[src/rtl/pico_io_pkg.sv]
// Shared types and width helpers for the picoMIPS multi-channel I/O unit.
package pico_io_pkg;

    function automatic int unsigned ch_width(input int unsigned channels);
        return (channels > 1) ? $clog2(channels) : 1;
    endfunction

    function automatic int unsigned ptr_width(input int unsigned depth);
        return $clog2(depth);
    endfunction

    function automatic int unsigned cnt_width(input int unsigned depth);
        return $clog2(depth) + 1;
    endfunction

    localparam int unsigned DefaultChannels = 4;
    localparam int unsigned CH_W = ch_width(DefaultChannels);

    typedef logic [CH_W-1:0] ch_idx_t;

endpackage

[src/rtl/io_fifo.sv]
// Single-clock input FIFO; a pop frees a slot for a push in the same cycle.
module io_fifo
    import pico_io_pkg::*;
#(
    parameter int unsigned N         = 8,
    parameter int unsigned FifoDepth = 4
) (
    input  logic         clk,
    input  logic         reset,
    input  logic         push,
    input  logic         pop,
    input  logic [N-1:0] wdata,
    output logic         full,
    output logic         empty,
    output logic [N-1:0] head
);

    localparam int unsigned PtrW = ptr_width(FifoDepth);
    localparam int unsigned CntW = cnt_width(FifoDepth);

    logic [N-1:0]    mem_q [FifoDepth];
    logic [PtrW-1:0] wr_ptr_q, wr_ptr_d;
    logic [PtrW-1:0] rd_ptr_q, rd_ptr_d;
    logic [CntW-1:0] count_q, count_d;
    logic            push_ok, pop_ok;

    assign full    = (count_q == CntW'(FifoDepth));
    assign empty   = (count_q == '0);
    assign head    = mem_q[rd_ptr_q];
    assign pop_ok  = pop & ~empty;
    assign push_ok = push & (~full | pop_ok);

    // Depth is a power of two, so pointers wrap by natural overflow.
    always_comb begin
        wr_ptr_d = wr_ptr_q;
        rd_ptr_d = rd_ptr_q;
        count_d  = count_q;
        if (push_ok) wr_ptr_d = wr_ptr_q + PtrW'(1);
        if (pop_ok)  rd_ptr_d = rd_ptr_q + PtrW'(1);
        if (push_ok && !pop_ok) begin
            count_d = count_q + CntW'(1);
        end else if (pop_ok && !push_ok) begin
            count_d = count_q - CntW'(1);
        end
    end

    always_ff @(posedge clk) begin
        if (reset) begin
            wr_ptr_q <= '0;
            rd_ptr_q <= '0;
            count_q  <= '0;
        end else begin
            wr_ptr_q <= wr_ptr_d;
            rd_ptr_q <= rd_ptr_d;
            count_q  <= count_d;
        end
    end

    always_ff @(posedge clk) begin
        if (push_ok) mem_q[wr_ptr_q] <= wdata;
    end

endmodule

[src/rtl/pico_io_unit.sv]
// Buffered multi-channel I/O unit: input FIFOs, output holding registers, LD/ST stall logic.
// Optional PICO_IO_EDGE_DETECT_EN makes input strobes push once per rising edge.
module pico_io_unit
    import pico_io_pkg::*;
#(
    parameter int unsigned N         = 8,
    parameter int unsigned Channels  = 4,
    parameter int unsigned FifoDepth = 4
) (
    input  logic                         clk,
    input  logic                         reset,
    input  logic [Channels*N-1:0]        in_bus,
    input  logic [Channels-1:0]          in_strobe,
    input  logic [Channels-1:0]          out_ack,
    input  logic                         rd_req,
    input  logic [ch_width(Channels)-1:0] rd_ch,
    input  logic                         wr_req,
    input  logic [ch_width(Channels)-1:0] wr_ch,
    input  logic [N-1:0]                 cpu_out,
    output logic [N-1:0]                 cpu_in,
    output logic [Channels*N-1:0]        out_bus,
    output logic [Channels-1:0]          out_valid,
    output logic [Channels-1:0]          overflow,
    output logic                         halt_program
);

    localparam int unsigned ChW = ch_width(Channels);

    logic [Channels-1:0]   push, pop, full, empty;
    logic [N-1:0]          head [Channels];
    logic [Channels*N-1:0] out_bus_q, out_bus_d;
    logic [Channels-1:0]   out_valid_q, out_valid_d;
    logic [Channels-1:0]   overflow_q, overflow_d;
    logic                  rd_empty, wr_busy;

`ifdef PICO_IO_EDGE_DETECT_EN
    logic [Channels-1:0] strobe_q;

    always_ff @(posedge clk) begin
        if (reset) strobe_q <= '0;
        else       strobe_q <= in_strobe;
    end

    assign push = in_strobe & ~strobe_q;
`else
    assign push = in_strobe;
`endif

    for (genvar c = 0; c < Channels; c++) begin : g_fifo
        assign pop[c] = rd_req && (rd_ch == ChW'(c));

        io_fifo #(
            .N         (N),
            .FifoDepth (FifoDepth)
        ) u_fifo (
            .clk   (clk),
            .reset (reset),
            .push  (push[c]),
            .pop   (pop[c]),
            .wdata (in_bus[c*N +: N]),
            .full  (full[c]),
            .empty (empty[c]),
            .head  (head[c])
        );
    end

    // Out-of-range channel indices fall through as empty/occupied so the CPU stalls.
    always_comb begin
        rd_empty = 1'b1;
        wr_busy  = 1'b1;
        cpu_in   = '0;
        for (int c = 0; c < Channels; c++) begin
            if (rd_ch == ChW'(c)) begin
                rd_empty = empty[c];
                cpu_in   = empty[c] ? '0 : head[c];
            end
            if (wr_ch == ChW'(c)) wr_busy = out_valid_q[c];
        end
    end

    assign halt_program = (rd_req & rd_empty) | (wr_req & wr_busy);

    always_comb begin
        out_bus_d   = out_bus_q;
        out_valid_d = out_valid_q;
        overflow_d  = overflow_q;
        for (int c = 0; c < Channels; c++) begin
            if (wr_req && (wr_ch == ChW'(c)) && !out_valid_q[c]) begin
                out_bus_d[c*N +: N] = cpu_out;
                out_valid_d[c]      = 1'b1;
            end else if (out_ack[c]) begin
                out_valid_d[c] = 1'b0;
            end
            // A full FIFO only accepts a push when it is popped in the same cycle.
            if (push[c] && full[c] && !pop[c]) overflow_d[c] = 1'b1;
        end
    end

    always_ff @(posedge clk) begin
        if (reset) begin
            out_bus_q   <= '0;
            out_valid_q <= '0;
            overflow_q  <= '0;
        end else begin
            out_bus_q   <= out_bus_d;
            out_valid_q <= out_valid_d;
            overflow_q  <= overflow_d;
        end
    end

    assign out_bus   = out_bus_q;
    assign out_valid = out_valid_q;
    assign overflow  = overflow_q;

endmodule

[config.mk]
export PLATFORM = ihp-sg13g2
export DESIGN_NAME = pico_io_unit
export DESIGN_NICKNAME = d
export VERILOG_FILES = /design/src/rtl/pico_io_pkg.sv /design/src/rtl/io_fifo.sv /design/src/rtl/pico_io_unit.sv
export SDC_FILE = /design/constraint.sdc
export NUM_CORES = 1
export LEC_CHECK = 0
export BUFFER_PORTS_ARGS = -buffer_cell sg13g2_buf_2
export CAP_MARGIN = 10
export CORE_UTILIZATION = 45
export DETAILED_ROUTE_END_ITERATION = 10
export HOLD_SLACK_MARGIN = 0.06
export PLACE_DENSITY = 0.71
export SETUP_SLACK_MARGIN = 0.2
export SYNTH_ARGS = -nofsm -noshare
export SYNTH_HDL_FRONTEND = slang
export SYNTH_SLANG_ARGS = --single-unit
export TNS_END_PERCENT = 30
[constraint.sdc]
create_clock -name clk -period 1.2 [get_ports clk]
set_input_delay 0.06 -clock clk [delete_from_list [all_inputs] [get_ports clk]]
set_output_delay 0.06 -clock clk [all_outputs]
set_load 0.05 [all_outputs]
==> reports/metrics.yaml, run 1 <==
critical_path:
  cp.depth: 5
  arrival_ns: 1.26
  crit_slowest_cell: "mux4_1"
  crit_type: "flop to output pin"
  path_max_fanout: 8
  end_kind: "output pin"
  crit_path_max_incr_delay_ns: 0.27
  critPathBufInv: 2
  cpLargestDelayFamily: "multiplexers"
  worstRegToRegCells: 8
  timing.critical_path.mode_cell: "buf_8"
  crit_chain: "buf_8 -> mux4_1 -> a22oi_1 -> nand2_2 -> buf_8"
  critPathLaunchType: "flop"
  required_ns: 1.14
route:
  antenna_left: 0
  drc: 0
  first_pass_iters: 4
  routed_wl_um: 31410
  wl_per_cell_um: 26.08
  via_per_inst: 5.552
  vias: 6685
  drt_iter0_markers: 412
power_and_ir_drop:
  power_mw: 18.84
  ir_drop_mv: 15.81
  powerDensity_nw_per_um2: 825.1
  p_leak_nw: 1127
clock_tree:
  clock_latency_ns: 0.30
  cts.sinks: 204
  htree_levels: 2
  clockBufferDepth: 3
  cts_tree: "built"
  cts-root-buf: "buf_8"
  numCtsBuffers: 31
  path_clk_slew_ns: 0.03
yosys:
  ys_seq_area_share_pct: 57.02
  ys.warnings.count: 1
  dominantRegCellSynth: "dfrbpq_1"
  avgSynthCellArea_um2: 22.39
  netlist_area_um2: 17530
  synth_cell_type_count: 33
  netlist_top_cells_area: "dfrbpq_1 57%, mux2_1 14%, mux4_1 7.2%"
  yosysTopAreaCell: "dfrbpq_1"
  ys_seq_elements: 204
  synth_top_cell_area_share_pct: 57.02
  synthCells: 783
sta:
  drv_fanout: 0
  period_share_pct: 110.0
  rsz0062_at_grt: "true"
  max_freq_ghz: 0.7575
  worst_clock_skew_ns: 0.009081
  hold_ws_ns: 0.08008
  hold_viol_final: 0
  worst_slew_pin_slew_ns: 0.3080
  fin_crit_ns: 1.320
  setup_viol: 9
  finalMaxSlewViolations: 0
  slew_headroom_pct: 87.72
  setup_ws_ns: -0.1202
placed_design:
  placed_area_um2: 20010
  hpwlAfterDp_um: 22760
  port-buffer-count: 104
  dp_cells: 1101
  globalplace.congestion: 0.5502
floorplanning:
  ios: 105
  start_util_pct: 46.20
  coreArea_um2: 37940
  num_rows: 51
  dieWidth_um: 232.4
  die_h_um: 232.4
  taps: 0
  die_area_um2: 53990
grt:
  grt_max_degree: 9
  grt-ovfl-total: 0
  antenna_found_initial: 0
  grt_pass1_wl_um: 49070
  grt_use_total_pct: 7.662
  grt_pass1_vias: 7283
worst_hold_path:
  worstHoldPathType: "input pin to flop"
  min_path_cells: 4
layout:
  regArea_um2: 10020
  fin_area_um2: 22830
  multi_input_area_um2: 6804
  diodes: 0
  finalNonFillerCells: 1204
  fin_nets: 1259
  drive_above_1_share_pct: 18.44
  final_common_cell: "tiehi"
  postLayoutCoreUtil_pct: 60.17
  layout_common_cells: "204 x tiehi, 191 x dfrbpq_1, 138 x mux2_1, 107 x buf_2, 64 x nand2_1"
  fill_cells: 1816
  synthToLayoutAreaGrowth_pct: 30.24
run_status:
  violations: "setup timing"
  status: "complete, but fails checks"
job:
  max_cap_viol_count: 0
[registers in the layout (all words and copies together), names as in the netlist, named ones only]
register                flops
g_fifo.u_fifo.wr_ptr_q      8
g_fifo.u_fifo.rd_ptr_q      8
out_bus                    32
out_valid                   4
g_fifo.u_fifo.count_q      12
g_fifo.u_fifo.mem_q       128
overflow                    4
[synthesized netlist by cell type (3+ instances only)]
master      n
nand3b_1    5
nor4_1     10
dfrbpq_1  204
mux4_1     33
or4_1       3
xnor2_1     8
nor3_2      6
mux2_1    138
or3_1       8
a21o_1      3
nand2_1    72
and2_1      4
and3_1      6
buf_1      38
buf_2       9
a22oi_1    19
xor2_1      7
nand2b_1   13
nor2b_1     8
nand4_1    18
buf_4      17
nand3_1    12
nor2_1     34
a21oi_1    58
inv_1      29
o21ai_1     5
nor3_1      8
[cell families (layout without fill, tap and decap cells)]
kind of cell,after synthesis,in the layout,synth area share [%]
other cells,1,204,0.04141
xor+xnor,15,15,1.242
mux,171,171,21.46
flops,204,204,57.02
compound gates,87,87,4.820
simple gates,210,210,10.81
buf+inv,95,313,4.617
[report_power, final]
| part | switching [mW] | internal, mW |
|---|---|---|
| clock network | 1.95 | 3.68 |
| registers | 0.436 | 10.8 |
| logic | 0.770 | 1.16 |
| total | 3.16 | 15.7 |
[worst register-to-register path, stage delays in order, from the launching register on]
cell,delay [ns]
dfrbpq_2,0.18
buf_1,0.09
buf_8,0.09
inv_4,0.03
nand4_1,0.11
buf_2,0.13
nand4_1,0.06
buf_4,0.14
mux2_1,0.18
[repair_timing]
| action | 4_1_cts | 5_1_grt |
|---|---|---|
| pin swaps | 31 | 34 |
| setup buffers | 13 | 8 |
| gates resized for setup | 59 | 29 |
| endpoints found under the hold margin | 167 | 0 |
| endpoints found under the setup margin | 140 | 149 |
| hold buffers | 48 | 0 |
[area by class of cell]
| class | instances | area share, % |
|---|---|---|
| sequential | 204 | 43.88 |
| clock inverter | 1 | 0.04769 |
| multi-input combinational | 483 | 29.80 |
| tie | 204 | 6.485 |
| inverter | 29 | 0.7471 |
| clock buffer | 33 | 6.080 |
| timing repair buffer | 250 | 12.95 |
[metal layers]
layer   share of wire (%)  up-vias  routed length, um  track usage, %
Metal4                1.4        0                435               0
Metal2                 55     3010              17300           19.23
Metal5                  0        -                  0               0
Metal1                  -     3604                  -               -
Metal3                 44       71              13670           12.15
[metrics by stage]
step	TNS (ns)	setup slack [ns]
finish	-0.6613	-0.1202
global route	-1.557	-0.1987
CTS	-0.8348	-0.1273
detailed placement	0	0.01550
global placement	0	0.04442
floorplan	-0.04632	-0.04632
[worst paths after layout]
| check | endpoint | startpoint | slack, ns |
|---|---|---|---|
| worst max-delay path | cpu_in[0] | flop | -0.12 |
| worst min register to register | overflow[0] | overflow[0] | 0.29 |
| worst min-delay path | g_fifo[2].u_fifo.rd_ptr_q[1] | rd_req | 0.08 |
| worst max register to register | g_fifo[2].u_fifo.mem_q[1][6] | g_fifo[2].u_fifo.count_q[1] | 0.07 |
Note: power is estimated with default switching activity, not from simulation.
==> inputs of run 2 (changes only) <==
Settings changed: PLACE_DENSITY 0.71 to 0.66.
==> reports/metrics.yaml, run 2 (synthesis gave the netlist of run 1 again) <==
run_status:
  status: "complete, but fails checks"
  violations: "setup timing"
layout:
  finalNonFillerCells: 1220  # +1.3%
  layout_common_cells: "204 x tiehi, 190 x dfrbpq_1, 138 x mux2_1, 108 x buf_2, 68 x buf_1"
  regMostFlops: "g_fifo.u_fifo.mem_q"
  drive_above_1_share_pct: 18.36  # -0.078 points
  postLayoutCoreUtil_pct: 60.36  # +0.19 points
  final_common_cell: "tiehi"
  diodes: 0  # unchanged
  largest_reg_flops: 128  # unchanged
  synthToLayoutAreaGrowth_pct: 30.65
  fin_nets: 1275  # +1.3%
power_and_ir_drop:
  powerDensity_nw_per_um2: 823.0  # -0.26%
  ir_drop_mv: 12.14  # -23%
  power_mw: 18.85  # about the same
  p_leak_nw: 1112  # -1.4%
floorplanning:
  taps: 0  # unchanged
  dieWidth_um: 232.4  # unchanged
  die_area_um2: 53990  # unchanged
  coreArea_um2: 37940  # unchanged
  start_util_pct: 46.20  # unchanged
  die_h_um: 232.4  # unchanged
  ios: 105  # unchanged
  num_rows: 51  # unchanged
sta:
  setup_ws_ns: -0.1476  # -0.02742 ns
  setup_viol: 13  # +4
  period_share_pct: 112.3  # +2.3 points
  fin_crit_ns: 1.348  # +0.02742 ns
  finalMaxSlewViolations: 0  # unchanged
  hold_viol_final: 0  # unchanged
  max_freq_ghz: 0.7421  # -2.0%
  tns_ns: -1.276  # -0.6150 ns
  drv_fanout: 0  # unchanged
  worst_slew_pin_slew_ns: 0.3132  # +0.005183 ns
  worst_clock_skew_ns: 0.003294  # -0.005787 ns
  slew_headroom_pct: 87.51  # -0.21 points
  rsz0062_at_grt: "true"
critical_path:
  r2r_slack_ns: -0.10  # -0.17 ns
  worstRegToRegCells: 13  # +5
  crit_type: "flop to output pin"
  required_ns: 1.14  # about the same
  critPathLaunchType: "flop"
  path_max_fanout: 4  # -4
  reg2reg_from: "g_fifo[3].u_fifo.count_q[1]"
  arrival_ns: 1.29  # +0.03 ns
  end_kind: "output pin"
grt:
  grt_max_degree: 9  # unchanged
  grt_use_total_pct: 7.465  # -0.20 points
  grt_pass1_vias: 7144  # -1.9%
  grt_pass1_wl_um: 47730  # -2.7%
  grt-ovfl-total: 0  # unchanged
  antenna_found_initial: 0  # unchanged
worst_hold_path:
  worstHoldPathType: "input pin to flop"
  min_path_cells: 4  # unchanged
  holdPathEnd: "g_fifo[2].u_fifo.rd_ptr_q[1]"
  hold_path_startpoint: "rd_req"
clock_tree:
  clock_latency_ns: 0.30  # about the same
  numCtsBuffers: 31  # unchanged
  cts_tree: "built"
  clockBufferDepth: 3  # unchanged
  path_clk_slew_ns: 0.03  # about the same
  cts-root-buf: "buf_8"
  htree_levels: 2  # unchanged
  cts.sinks: 204  # unchanged
route:
  via_per_inst: 5.420  # -2.4%
  wl_metal4_um: 492  # +13%
  drt_iter0_markers: 303  # -26%
  antenna_left: 0  # unchanged
  wl_per_cell_um: 25.29  # -3.1%
  routed_wl_um: 30850  # -1.8%
  vias: 6613  # -1.1%
  first_pass_iters: 4  # unchanged
  routed-wl-metal3_um: 13400  # -2.0%
  drc: 0  # unchanged
  wl_metal2_um: 16960  # -2.0%
placed_design:
  globalplace.congestion: 0.5226  # -5.0%
  port-buffer-count: 104  # unchanged
  hpwlAfterDp_um: 22480  # -1.2%
  dp_cells: 1097  # -0.36%
job:
  max_cap_viol_count: 0  # unchanged
-- run 2: timing repair --
item | CTS | global route
setup buffers | 17 | 25
pin swaps | 25 | 21
hold buffers | 47 | 0
gates cloned | 0 | 0
hold endpoints to repair | 168 | 0
gates resized for setup | 48 | 28
endpoints found under the setup margin | 145 | 146
-- run 2: power by group --
| group | internal (mW) | switching, mW | total (mW) |
|---|---|---|---|
| clock | 3.68 | 1.95 | 5.64 |
| sequential | 10.8 | 0.435 | 11.3 |
| combinational | 1.16 | 0.771 | 1.93 |
| total | 15.7 | 3.16 | 18.8 |
-- run 2: per-stage QoR --
step / worst slack [ns] / instance area (um2) / hold WS [ns]
floorplan: -0.04632 / 19040 / 0.1658
global placement: -0.006040 / 19960 / 0.2609
detailed placement: 0.01472 / 19960 / 0.2616
CTS: -0.1609 / 22550 / 0.07294
global route: -0.2294 / 22900 / 0.08483
finish: -0.1476 / 22900 / 0.08704
-- run 2: area by class of cell --
cell class                      count  area (um2)
Fill cell                        1857       15040
Sequential cell                   204       10020
Multi-Input combinational cell    483        6782
Timing Repair Buffer              266        3059
Tie cell                          204        1481
Clock buffer                       33        1388
Inverter                           29       161.5
Clock inverter                      1       10.89
-- run 2: critical path, cell delays in order, from the launching register on --
cell and delay, ns:
dfrbpq_2 0.19, or3_1 0.16, and2_2 0.11, or4_1 0.25, o21ai_1 0.12, buf_4 0.16
-- run 2: per-layer routing --
layer	track usage, %	share of wire [%]	up-vias
Metal2	18.64	55	2904
Metal1	-	-	3634
Metal3	11.92	43	75
Metal4	0	1.6	0
Metal5	0	0	-
-- run 2: worst max path at each step --
stage,from,to,cells after the start
floorplan,g_fifo[0].u_fifo.count_q[2],halt_program,6
global placement,g_fifo[1].u_fifo.count_q[0],cpu_in[3],6
detailed placement,g_fifo[1].u_fifo.count_q[0],cpu_in[3],6
CTS,g_fifo[1].u_fifo.count_q[1],cpu_in[3],6
global route,g_fifo[3].u_fifo.count_q[1],halt_program,6
finish,g_fifo[2].u_fifo.count_q[1],halt_program,5
==> inputs of run 3 (changes only) <==
==> constraint.sdc (replaced) <==
create_clock -name clk -period 1.2 [get_ports clk]
set_input_delay 0.12 -clock clk [delete_from_list [all_inputs] [get_ports clk]]
set_output_delay 0.12 -clock clk [all_outputs]
set_load 0.05 [all_outputs]
==> reports/metrics.yaml, run 3 (synthesis gave the netlist of run 1 again) <==
clock_tree:
  numCtsBuffers: 31  # unchanged
  cts_tree: "built"
  cts.sinks: 204  # unchanged
  cts-root-buf: "buf_8"
  path_clk_slew_ns: 0.03  # about the same
  clockBufferDepth: 3  # unchanged
  clock_latency_ns: 0.30  # about the same
  htree_levels: 2  # unchanged
floorplanning:
  num_rows: 51  # unchanged
  ios: 105  # unchanged
  coreArea_um2: 37940  # unchanged
  start_util_pct: 46.20  # unchanged
  die_h_um: 232.4  # unchanged
  die_area_um2: 53990  # unchanged
  dieWidth_um: 232.4  # unchanged
  taps: 0  # unchanged
grt:
  grt-ovfl-total: 0  # unchanged
  grt_max_degree: 9  # unchanged
  antenna_found_initial: 0  # unchanged
  grt_pass1_wl_um: 48210  # +1.0%
  grt_use_total_pct: 7.601  # +0.14 points
  grt_pass1_vias: 7044  # -1.4%
sta:
  finalMaxSlewViolations: 0  # unchanged
  setup_ws_ns: -0.1579  # -0.01028 ns
  drv_fanout: 0  # unchanged
  worst_clock_skew_ns: 0.005286  # +0.001992 ns
  max_freq_ghz: 0.7364  # -0.76%
  fin_crit_ns: 1.358  # +0.01028 ns
  setup_viol: 9  # -4
  rsz0062_at_grt: "true"
  hold_viol_final: 0  # unchanged
  slew_headroom_pct: 87.55  # about the same
  worst_slew_pin_slew_ns: 0.3122  # -0.001004 ns
  tns_ns: -0.9719  # +0.3044 ns
  period_share_pct: 113.2  # +0.86 points
layout:
  fin_area_um2: 22800  # -0.44%
  regMostFlops: "g_fifo.u_fifo.mem_q"
  synthToLayoutAreaGrowth_pct: 30.08
  layout_common_cells: "204 x tiehi, 193 x dfrbpq_1, 138 x mux2_1, 108 x buf_2, 64 x nand2_1"
  diodes: 0  # unchanged
  fill_cells: 1872  # +0.81%
  multi_input_area_um2: 6793  # +0.16%
  regArea_um2: 10010  # about the same
  largest_reg_flops: 128  # unchanged
  drive_above_1_share_pct: 18.23  # -0.13 points
  postLayoutCoreUtil_pct: 60.10  # -0.26 points
  final_common_cell: "tiehi"
  fin_nets: 1256  # -1.5%
placed_design:
  port-buffer-count: 104  # unchanged
  hpwlAfterDp_um: 23050  # +2.5%
  placed_area_um2: 20210  # +1.3%
  globalplace.congestion: 0.5231  # about the same
  pre_cts_slack_ns: 0.02222  # +0.007499 ns
power_and_ir_drop:
  p_switching_mw: 3.179  # +0.57%
  internal_power_mw: 15.67  # -0.11%
  power_mw: 18.85  # about the same
  ir_drop_mv: 15.26  # +26%
  powerDensity_nw_per_um2: 826.6  # +0.44%
  p_leak_nw: 1117  # +0.51%
  switching_share_pct: 16.87  # +0.096 points
  combPwrFrac_pct: 10.2  # about the same
  seqPwrFrac_pct: 59.8  # about the same
  pwr-share-clk_pct: 30.0  # about the same
critical_path:
  end_kind: "output pin"
  path_max_fanout: 6  # +2
  crit_type: "flop to output pin"
  arrival_ns: 1.24  # -0.05 ns
  critPathLaunchType: "flop"
  required_ns: 1.08  # -0.06 ns
route:
  wl_metal2_um: 17610  # +3.8%
  drt_iter0_markers: 342  # +13%
  vias: 6528  # -1.3%
  via_per_inst: 5.435  # +0.28%
  wl_metal4_um: 256  # -48%
  routed_wl_um: 31310  # +1.5%
  first_pass_iters: 4  # unchanged
  antenna_left: 0  # unchanged
  wl_per_cell_um: 26.07  # +3.1%
  drc: 0  # unchanged
  routed-wl-metal3_um: 13450  # +0.34%
run_status:
  status: "complete, but fails checks"
  violations: "setup timing"
job:
  max_cap_viol_count: 0  # unchanged
worst_hold_path:
  worstHoldPathType: "input pin to flop"
==> run 3: changes by cell type in the layout (fill, tap and decap cells not counted), moves of 2 or more <==
cell,before,now
buf_1,68,53
buf_16,29,31
buf_4,24,20
dfrbpq_1,190,193
dfrbpq_2,14,11
nand2_1,67,64
nand2_2,5,8
nor2_1,30,32
nor2_2,5,3
==> run 3: cell type report <==
type | instances | share of cell area, %
Clock inverter | 1 | 0.04774
Timing Repair Buffer | 247 | 12.91
Sequential cell | 204 | 43.92
Multi-Input combinational cell | 483 | 29.79
Clock buffer | 33 | 6.087
Tie cell | 204 | 6.493
Inverter | 29 | 0.7559
==> run 3: routing by layer <==
metal / track usage [%] / share of wire [%]
Metal5: 0 / 0
Metal4: 0.03227 / 0.82
Metal3: 11.77 / 43
Metal2: 19.41 / 56
==> run 3: final timing paths <==
path	cells past startpoint	startpoint	endpoint	slack, ns
max	6	flop	cpu_in[2]	-0.16
min	3	wr_ch[1]	out_valid[1]	0.13
max reg2reg	7	g_fifo[1].u_fifo.count_q[0]	g_fifo[1].u_fifo.mem_q[2][2]	0.18
min reg2reg	2	out_bus[7]	out_bus[7]	0.29
==> run 3: timing repair <==
action | CTS | global route
gates cloned | 0 | 0
setup buffers | 5 | 10
hold endpoints to repair | 166 | 0
hold buffers | 46 | 0
endpoints found under the setup margin | 134 | 145
gates resized for setup | 34 | 21
pin swaps | 25 | 18
==> run 3: power by group through the flow <==
stage               clock network (mW)  logic (mW)  registers, mW
floorplan                            0        1.30           11.2
global placement                     0        1.74           11.3
detailed placement                   0        1.76           11.4
CTS                               5.75        1.92           11.3
finish                            5.65        1.93           11.3
global route                      6.00        2.10           11.4
==> run 3: worst max-delay path, stage by stage (launching register included) <==
cell      delay, ns
dfrbpq_2       0.20
buf_16         0.09
buf_16         0.07
mux4_1         0.26
a22oi_1        0.14
nand2_2        0.08
buf_8          0.10
==> run 3: per-stage QoR <==
step	std cells	hold WS, ns
6_report	1201	0.1267
5_1_grt	1201	0.1074
4_1_cts	1191	0.09989
3_5_place_dp	1106	0.2847
3_3_place_gp	1106	0.2817
2_1_floorplan	986	0.2258
